`config.mk`:
```
export PLATFORM = ihp-sg13g2
export DESIGN_NAME = wb_arbiter_flat
export DESIGN_NICKNAME = d
export VERILOG_FILES = /design/src/rtl/wb_arbiter_if.sv /design/src/rtl/wb_arbiter.sv /design/src/flat_wrapper.sv
export SDC_FILE = /design/constraint.sdc
export NUM_CORES = 1
export LEC_CHECK = 0
export BUFFER_PORTS_ARGS = -buffer_cell sg13g2_buf_4
export CORE_MARGIN = 22
export CORE_UTILIZATION = 40
export DETAILED_ROUTE_END_ITERATION = 6
export PLACE_DENSITY = 0.6
export SYNTH_ARGS = -nofsm -noshare
export SYNTH_HDL_FRONTEND = slang
export SYNTH_SLANG_ARGS = --single-unit
```
`constraint.sdc`:
```
create_clock -name clk -period 2.45 [get_ports clk]
set_input_delay 0.245 -clock clk [delete_from_list [all_inputs] [get_ports clk]]
set_output_delay 0.245 -clock clk [all_outputs]
set_load 0.05 [all_outputs]
```
`src/rtl/wb_arbiter_if.sv`:
```
// wb_arbiter_if: result-stream bus between the functional-unit outputs and the
// writeback arbiter. The master side is the FU / requester side; the slave side
// is the arbiter, which also drives the single WB result port.
interface wb_arbiter_if #(
  parameter int NUM_REQ   = 4,
  parameter int DATA_W    = 32,
  parameter int ROB_IDX_W = 3
);
  logic [NUM_REQ-1:0]           req_valid;
  logic [NUM_REQ*DATA_W-1:0]    req_data;
  logic [NUM_REQ*ROB_IDX_W-1:0] req_rob_idx;
  logic [NUM_REQ-1:0]           req_ready;
  logic                         flush;
  logic                         WB_out_valid;
  logic [DATA_W-1:0]            WB_out_data;
  logic [ROB_IDX_W-1:0]         WB_out_rob_idx;
  logic [NUM_REQ-1:0]           WB_out_src;

  modport master (
    output req_valid, req_data, req_rob_idx, flush,
    input  req_ready, WB_out_valid, WB_out_data, WB_out_rob_idx, WB_out_src
  );

  modport slave (
    input  req_valid, req_data, req_rob_idx, flush,
    output req_ready, WB_out_valid, WB_out_data, WB_out_rob_idx, WB_out_src
  );
endinterface

```
`src/rtl/wb_arbiter.sv`:
```
// wb_arbiter: shares the EXE->WB result port among NUM_REQ result streams.
// Each requester owns a one-entry holding buffer; one full buffer is granted
// per cycle and driven onto the WB port.
// Build option: define WB_ARB_RR_EN for round-robin arbitration with a
// rotating pointer; without it the lowest full index always wins.
module wb_arbiter #(
  parameter int NUM_REQ   = 4,
  parameter int DATA_W    = 32,
  parameter int ROB_IDX_W = 3
) (
  input  logic       clk,
  input  logic       rst,
  wb_arbiter_if.slave bus
);
  localparam int IDX_W = (NUM_REQ > 1) ? $clog2(NUM_REQ) : 1;

  logic [NUM_REQ-1:0]   buf_full;
  logic [DATA_W-1:0]    buf_data [NUM_REQ];
  logic [ROB_IDX_W-1:0] buf_rob  [NUM_REQ];

  logic [NUM_REQ-1:0]   grant;
  logic [NUM_REQ-1:0]   xfer;
  logic [IDX_W-1:0]     gnt_idx;
  logic [IDX_W-1:0]     ptr;
  logic                 any_grant;

`ifdef WB_ARB_RR_EN
  logic [IDX_W-1:0] ptr_next;

  // Next scan start is one past the winner, wrapping at NUM_REQ-1.
  assign ptr_next = (gnt_idx == IDX_W'(NUM_REQ - 1)) ? '0 : gnt_idx + 1'b1;

  // Pointer advances only when a result actually leaves on the WB port.
  always_ff @(posedge clk) begin
    if (rst)                   ptr <= '0;
    else if (bus.WB_out_valid) ptr <= ptr_next;
  end
`else
  assign ptr = '0;
`endif

  // Grant the first full buffer scanning upward from ptr; uses buffer state only,
  // so req_ready never depends combinationally on req_valid.
  always_comb begin
    int s;
    s         = 0;
    grant     = '0;
    gnt_idx   = '0;
    any_grant = 1'b0;
    for (int k = 0; k < NUM_REQ; k++) begin
      s = int'(ptr) + k;
      if (s >= NUM_REQ) s = s - NUM_REQ;
      if (!any_grant && buf_full[s[IDX_W-1:0]]) begin
        any_grant             = 1'b1;
        gnt_idx               = s[IDX_W-1:0];
        grant[s[IDX_W-1:0]]   = 1'b1;
      end
    end
  end

  assign bus.WB_out_valid   = any_grant && !bus.flush;
  assign bus.WB_out_data    = any_grant ? buf_data[gnt_idx] : '0;
  assign bus.WB_out_rob_idx = any_grant ? buf_rob[gnt_idx]  : '0;
  assign bus.WB_out_src     = bus.WB_out_valid ? grant : '0;

  // A buffer can accept when empty, when it is draining this cycle, or on flush.
  assign bus.req_ready = ~buf_full | grant | {NUM_REQ{bus.flush}};
  assign xfer          = bus.req_valid & bus.req_ready;

  // Valid bits: flush empties everything; a new transfer wins over a drain.
  always_ff @(posedge clk) begin
    if (rst)            buf_full <= '0;
    else if (bus.flush) buf_full <= '0;
    else                buf_full <= xfer | (buf_full & ~grant);
  end

  // Payload registers load on transfer and are otherwise left untouched.
  always_ff @(posedge clk) begin
    for (int i = 0; i < NUM_REQ; i++) begin
      if (xfer[i] && !bus.flush) begin
        buf_data[i] <= bus.req_data[i*DATA_W +: DATA_W];
        buf_rob[i]  <= bus.req_rob_idx[i*ROB_IDX_W +: ROB_IDX_W];
      end
    end
  end
endmodule

```
`src/flat_wrapper.sv`:
```
// flat-port wrapper written by rule: the top's interface ports become plain ports
module wb_arbiter_flat 
#(
  parameter int NUM_REQ   = 4,
  parameter int DATA_W    = 32,
  parameter int ROB_IDX_W = 3
)
  (clk, rst, bus_req_valid, bus_req_data, bus_req_rob_idx, bus_flush, bus_req_ready, bus_WB_out_valid, bus_WB_out_data, bus_WB_out_rob_idx, bus_WB_out_src);
  wb_arbiter_if #(.NUM_REQ(NUM_REQ), .DATA_W(DATA_W), .ROB_IDX_W(ROB_IDX_W)) bus_i ();
  input  logic clk;
  input  logic rst;
  input wire logic [$bits(bus_i.req_valid)-1:0] bus_req_valid;
  input wire logic [$bits(bus_i.req_data)-1:0] bus_req_data;
  input wire logic [$bits(bus_i.req_rob_idx)-1:0] bus_req_rob_idx;
  input wire logic [$bits(bus_i.flush)-1:0] bus_flush;
  output wire logic [$bits(bus_i.req_ready)-1:0] bus_req_ready;
  output wire logic [$bits(bus_i.WB_out_valid)-1:0] bus_WB_out_valid;
  output wire logic [$bits(bus_i.WB_out_data)-1:0] bus_WB_out_data;
  output wire logic [$bits(bus_i.WB_out_rob_idx)-1:0] bus_WB_out_rob_idx;
  output wire logic [$bits(bus_i.WB_out_src)-1:0] bus_WB_out_src;
  assign bus_i.req_valid = bus_req_valid;
  assign bus_i.req_data = bus_req_data;
  assign bus_i.req_rob_idx = bus_req_rob_idx;
  assign bus_i.flush = bus_flush;
  assign bus_req_ready = bus_i.req_ready;
  assign bus_WB_out_valid = bus_i.WB_out_valid;
  assign bus_WB_out_data = bus_i.WB_out_data;
  assign bus_WB_out_rob_idx = bus_i.WB_out_rob_idx;
  assign bus_WB_out_src = bus_i.WB_out_src;
  wb_arbiter #(.NUM_REQ(NUM_REQ), .DATA_W(DATA_W), .ROB_IDX_W(ROB_IDX_W)) u_core (.clk(clk), .rst(rst), .bus(bus_i));
endmodule
```
==> results of run 1 <==
where the power goes:
part           total (mW)  switching (mW)  internal [mW]
clock network        2.81           0.853           1.95
registers            3.69           0.124           3.57
logic               0.762           0.343          0.419
cell type report:
type | instances | area [sq um]
clock buffer | 49 | 1500
inverter | 5 | 27.2
sequential | 144 | 7050
tie | 145 | 1050
fill | 1553 | 12300
clock inverter | 16 | 87.1
multi-input combinational | 306 | 4260
timing repair buffer | 245 | 3170
sequential cells by signal, summed over array words and instances (netlist names):
name	flops
u_core.buf_data	128
u_core.buf_full	4
u_core.buf_rob	12
tightest hold or removal path, delay by kind of cell:
| family | cells | cell delay (ps) |
|---|---|---|
| compound gates | 1 | 40 |
| buf+inv | 1 | 60 |
| simple gates | 1 | 30 |
routing by layer:
layer,vias up,wire length [microns]
Metal2,2160,15000
Metal1,2606,-
Metal4,0,236
Metal3,41,12600
Metal5,-,0
layout by cell type, fill, tap and decap left out, drive strengths merged, types with 3 or more instances in the layout:
cell / Yosys / routed
inv: 5 / 21
a221oi: 35 / 35
mux2: 140 / 140
nor3: 3 / 3
a21oi: 6 / 6
buf: 45 / 293
nor2b: 39 / 39
dfrbpq: 144 / 144
nand3b: 4 / 4
nand3: 34 / 34
o21ai: 35 / 35
tiehi: 1 / 145
cell families (layout without fill, tap and decap cells):
kind of cell,Yosys count,after routing
multiplexers,140,140
buffers and inverters,50,315
flip-flops,144,144
other,1,145
AO/OA/AOI/OAI,77,77
AND/OR/NAND/NOR,89,89
worst paths after layout:
check	start	endpoint	slack, ps	cells past startpoint
setup / recovery	u_core.buf_full[2]	bus_WB_out_data[14]	390	6
hold / removal	bus_req_valid[3]	u_core.buf_full[3]	40	3
setup reg to reg	u_core.buf_full[0]	u_core.buf_data[1][4]	910	5
hold reg to reg	u_core.buf_data[0][25]	u_core.buf_data[0][25]	320	1
==> impl_metrics.toml, run 1 <==
[power_and_ir_drop]
p_leak_nw = 905
fin_total_pwr_mw = 7.26
ir_worst_vdd_mv = 13.6
powerDensity_nw_per_um2 = 424

[synth]
synthXorXnorAreaFrac_pct = 0
syn-mean-instance-area_sq_um = 24.1
ys_seq_elements = 144
synth_cell_types = 24
synth_mux_area_share_pct = 21.1
synth_ff_type = "dfrbpq_1"
synth_top_area_cell = "dfrbpq_1"
syn-cell-area_sq_um = 12100
netlist.area_leader.share_pct = 58.5
synthTopCellsByArea = "dfrbpq_1 (58%), mux2_1 (21%), a221oi_1 (4.2%)"
ys_warn_count = 1
synth_most_common_cell = "dfrbpq_1"
synth_cells = 501
synth_compound_area_share_pct = 7.45
synth_comb_area_leader = "multiplexers"
synthSimpleGateAreaFrac_pct = 6.80
yosys-top-cells-count = "dfrbpq_1 (144), mux2_1 (140), nor2b_1 (39)"
ys_seq_area_share_pct = 58.5

[placed_design]
place_congestion = 0.584
placed_cells = 844
io_buffers = 189
placed_cell_area_sq_um = 15500
place_hpwl_mm = 22.9
dp_slack_ps = 752

[clocking]
numCtsBuffers = 49
cts.repair.resized = 0
clock-sinks = 144
clk_pin_slew_ps = 30
hold_buffers = 1
h-tree-depth = 5
cts_tree = "built"
clockBufferDepth = 3
cts_root_buffer = "buf_8"
cts_setup_buffers = 0
clk_latency_ps = 370

[global_routing]
grt_pass1_wl_mm = 41.5
antenna_found_initial = 0
grt_pass1_vias = 5490
gr-total-overflow = 0
use_metal4_pct = 0
grt_util_metal2_pct = 19.4
busiest_layer = "Metal2"
grt_max_degree = 17
use_metal3_pct = 13.0
grt_use_total_pct = 7.93

[worst_setup_path]
start_kind = "flop"
cp_top_family = "buffers and inverters"
path_cells = "nor2b_1 > buf_2 > buf_1 > a221oi_1 > o21ai_1 > buf_4"
cp_slowest_cell = "nor2b_1"
max_stage_delay_ps = 380
cp_num_buf_inv = 3
worst-endpoint-arrival_ps = 1820
endpoint_kind = "output port"
crit_required_ps = 2200
crit_fanout = 8
path_class = "reg -> out"

[timing]
hold_slack_ps = 41.8
worstMarginPinSlew_ps = 525
setup_violations = 0
skew_ps = 5.33
tns_ps = 0
slew_headroom_pct = 79.1
rsz0062_at_grt = "false"
layout_setup_ws_ps = 390
drv_fanout = 1
slew_violations = 0
min_period_ps = 2060
hold_viol_final = 0
fin_crit_sh_pct = 84.1
fmax_mhz = 485

[final_layout]
finalNetCount = 1043
num_antenna_cells = 0
utilization_pct = 58.2
fin_cells = 910
layout-drive-gt1-share_pct = 26.8
fin_area_sq_um = 17200
syn_to_final_growth_pct = 42.2

[detailed_routing]
wl_mm = 27.8
drcViolationCount = 0
avgRoutedWirePerCell_microns = 30.6
ant_nets = 0
first_iter_violations = 203
via_count = 4807
dr.pass1.iters = 4
viasPerCell = 5.28

[die]
coreArea_sq_um = 29500
ioPinCount = 191
tapCellCount = 0
rows = 45
chipWidth_microns = 218
die_y_microns = 218
dieArea_sq_um = 47400
start_util_pct = 40.9

[flow_run]
drv_cap = 0

[outcome]
status = "complete, but fails checks"
violations = "max-fanout violations"

[min_path]
hold_path_class = "in -> reg"
(Power assumes the default switching activity.)
==> inputs of run 2 (changes only) <==
Settings changed: PLACE_DENSITY 0.6 to 0.63.
Clock period 2.45 ns to 1.65 ns, I/O delays scaled along.
==> impl_metrics.toml, run 2 (synthesized netlist as in run 1, its figures left out) <==
[timing]
layout_setup_ws_ps = 76.5
tns_ps = 0
skew_ps = 5.32
hold_viol_final = 0
slew_headroom_pct = 87.2
slew_violations = 0
fin_crit_sh_pct = 95.4
worstMarginPinSlew_ps = 320
setup_violations = 0
fmax_mhz = 636
min_period_ps = 1570
drv_fanout = 1

[final_layout]
syn_to_final_growth_pct = 64.9
layout-drive-gt1-share_pct = 26.6
fin_area_sq_um = 19900
final_common_cell = "buf_4"
num_antenna_cells = 0
finalNetCount = 1201
top_regs = "u_core.buf_data (128), u_core.buf_rob (12), u_core.buf_full (4)"
n_fill_cell = 1333
mostFrequentLayoutCells = "buf_4 (197), tiehi (145), dlygate4sd3_1 (144), dfrbpq_1 (141), mux2_1 (140)"
largest_register_ffs = 128
regMostFlops = "u_core.buf_data"

[outcome]
violations = "max-fanout violations"
status = "complete, but fails checks"

[power_and_ir_drop]
powerDensity_nw_per_um2 = 555
ir_worst_vdd_mv = 6.59
p_leak_nw = 806

[worst_setup_path]
crit_fanout = 8
r2r-end = "u_core.buf_data[1][3]"
worst-endpoint-arrival_ps = 1410
start_kind = "flop"
path_class = "reg -> out"
r2r_cells = 6
crit_required_ps = 1480
r2r_start = "u_core.buf_full[0]"
r2r_slack_ps = 330
endpoint_kind = "output port"

[global_routing]
antenna_found_initial = 0
gr-total-overflow = 0
grt_max_degree = 17
grt_use_total_pct = 8.72
grt_pass1_vias = 6330
grt_pass1_wl_mm = 46.2

[die]
die_y_microns = 218
ioPinCount = 191
rows = 45
start_util_pct = 40.9
tapCellCount = 0
coreArea_sq_um = 29500
chipWidth_microns = 218
dieArea_sq_um = 47400

[clocking]
cts_root_buffer = "buf_8"
clock-sinks = 144
clockBufferDepth = 3
clk_latency_ps = 370
h-tree-depth = 5
numCtsBuffers = 49
cts_tree = "built"
clk_pin_slew_ps = 20

[min_path]
hold_depth = 3
holdPathEnd = "u_core.buf_data[0][29]"
hold_path_class = "in -> reg"
min_from = "bus_req_valid[0]"

[detailed_routing]
avgRoutedWirePerCell_microns = 28.8
via_count = 5534
ant_nets = 0
viasPerCell = 5.18
wl_mm = 30.7
first_iter_violations = 295
drcViolationCount = 0
dr.pass1.iters = 4

[placed_design]
dp_slack_ps = 213
place_hpwl_mm = 23.0
placed_cell_area_sq_um = 15700
io_buffers = 189
place_congestion = 0.571

[flow_run]
drv_cap = 0
-- run 2: cell count changes in the layout (fill, tap and decap cells not counted), moves of 3 or more --
cell           previous run  this run
buf_2                     5        20
buf_8                    33        45
dfrbpq_1                144       141
dfrbpq_2                  0         3
dlygate4sd3_1             1       144
buf_4                   189       197
buf_1                    50        30
-- run 2: worst max-delay path by stage --
stage	cells after the start	endpoint	from	slack, ps
floorplan	5	bus_WB_out_src[1]	u_core.buf_full[1]	420
global placement	6	bus_WB_out_data[11]	u_core.buf_full[0]	230
detailed placement	6	bus_WB_out_data[13]	u_core.buf_full[1]	210
CTS	6	bus_WB_out_data[22]	u_core.buf_full[0]	3
global route	6	bus_WB_out_data[9]	u_core.buf_full[0]	-6
finish	7	bus_WB_out_data[14]	u_core.buf_full[0]	80
-- run 2: report_power, final --
part / total, mW / switching, mW / internal (mW)
combinational: 1.41 / 0.565 / 0.842
sequential: 5.49 / 0.193 / 5.30
clock: 4.14 / 1.24 / 2.90
total: 11.0 / 2.00 / 9.04
-- run 2: routing by layer --
metal | vias up | wire (microns) | track usage (%)
Metal4 | 0 | 487 | 0.112
Metal3 | 98 | 13100 | 13.6
Metal5 | - | 0 | 0
Metal2 | 2510 | 17100 | 22.2
Metal1 | 2926 | - | -
-- run 2: final cells by class --
type                       count  area (sq um)  area share [%]
clock buffer                  49          1500            7.56
clock inverter                16          87.1           0.438
inverter                       5          27.2           0.137
multi-input combinational    306          4270            21.5
sequential                   144          7060            35.5
tie                          145          1050            5.29
timing repair buffer         403          5890            29.6
-- run 2: repair_timing --
action / CTS / global route
gates resized for setup: 23 / 25
hold buffers: 144 / 0
endpoints found under the hold margin: 144 / 0
setup buffers: 0 / 7
pin swaps: 1 / 7
endpoints found under the setup margin: 32 / 29
-- run 2: through the flow --
| step | hold WS (ps) | instances | util, % | power [mW] |
|---|---|---|---|---|
| after detailed placement | 303 | 852 | 53.3 | 6.67 |
| after CTS | 159 | 1061 | 66.9 | 11.1 |
| after floorplan | 218 | 645 | - | 6.19 |
| final | 181 | 1068 | 67.5 | 11.0 |
| after global placement | 301 | 852 | 53.3 | 6.65 |
| after global routing | 180 | 1068 | 67.5 | 11.4 |
-- run 2: worst max-delay path, stage by stage (launching register included) --
cell,delay [ps]
dfrbpq_2,220
nor3_2,140
buf_2,130
buf_8,90
buf_4,110
nand3_1,120
o21ai_1,70
buf_4,160
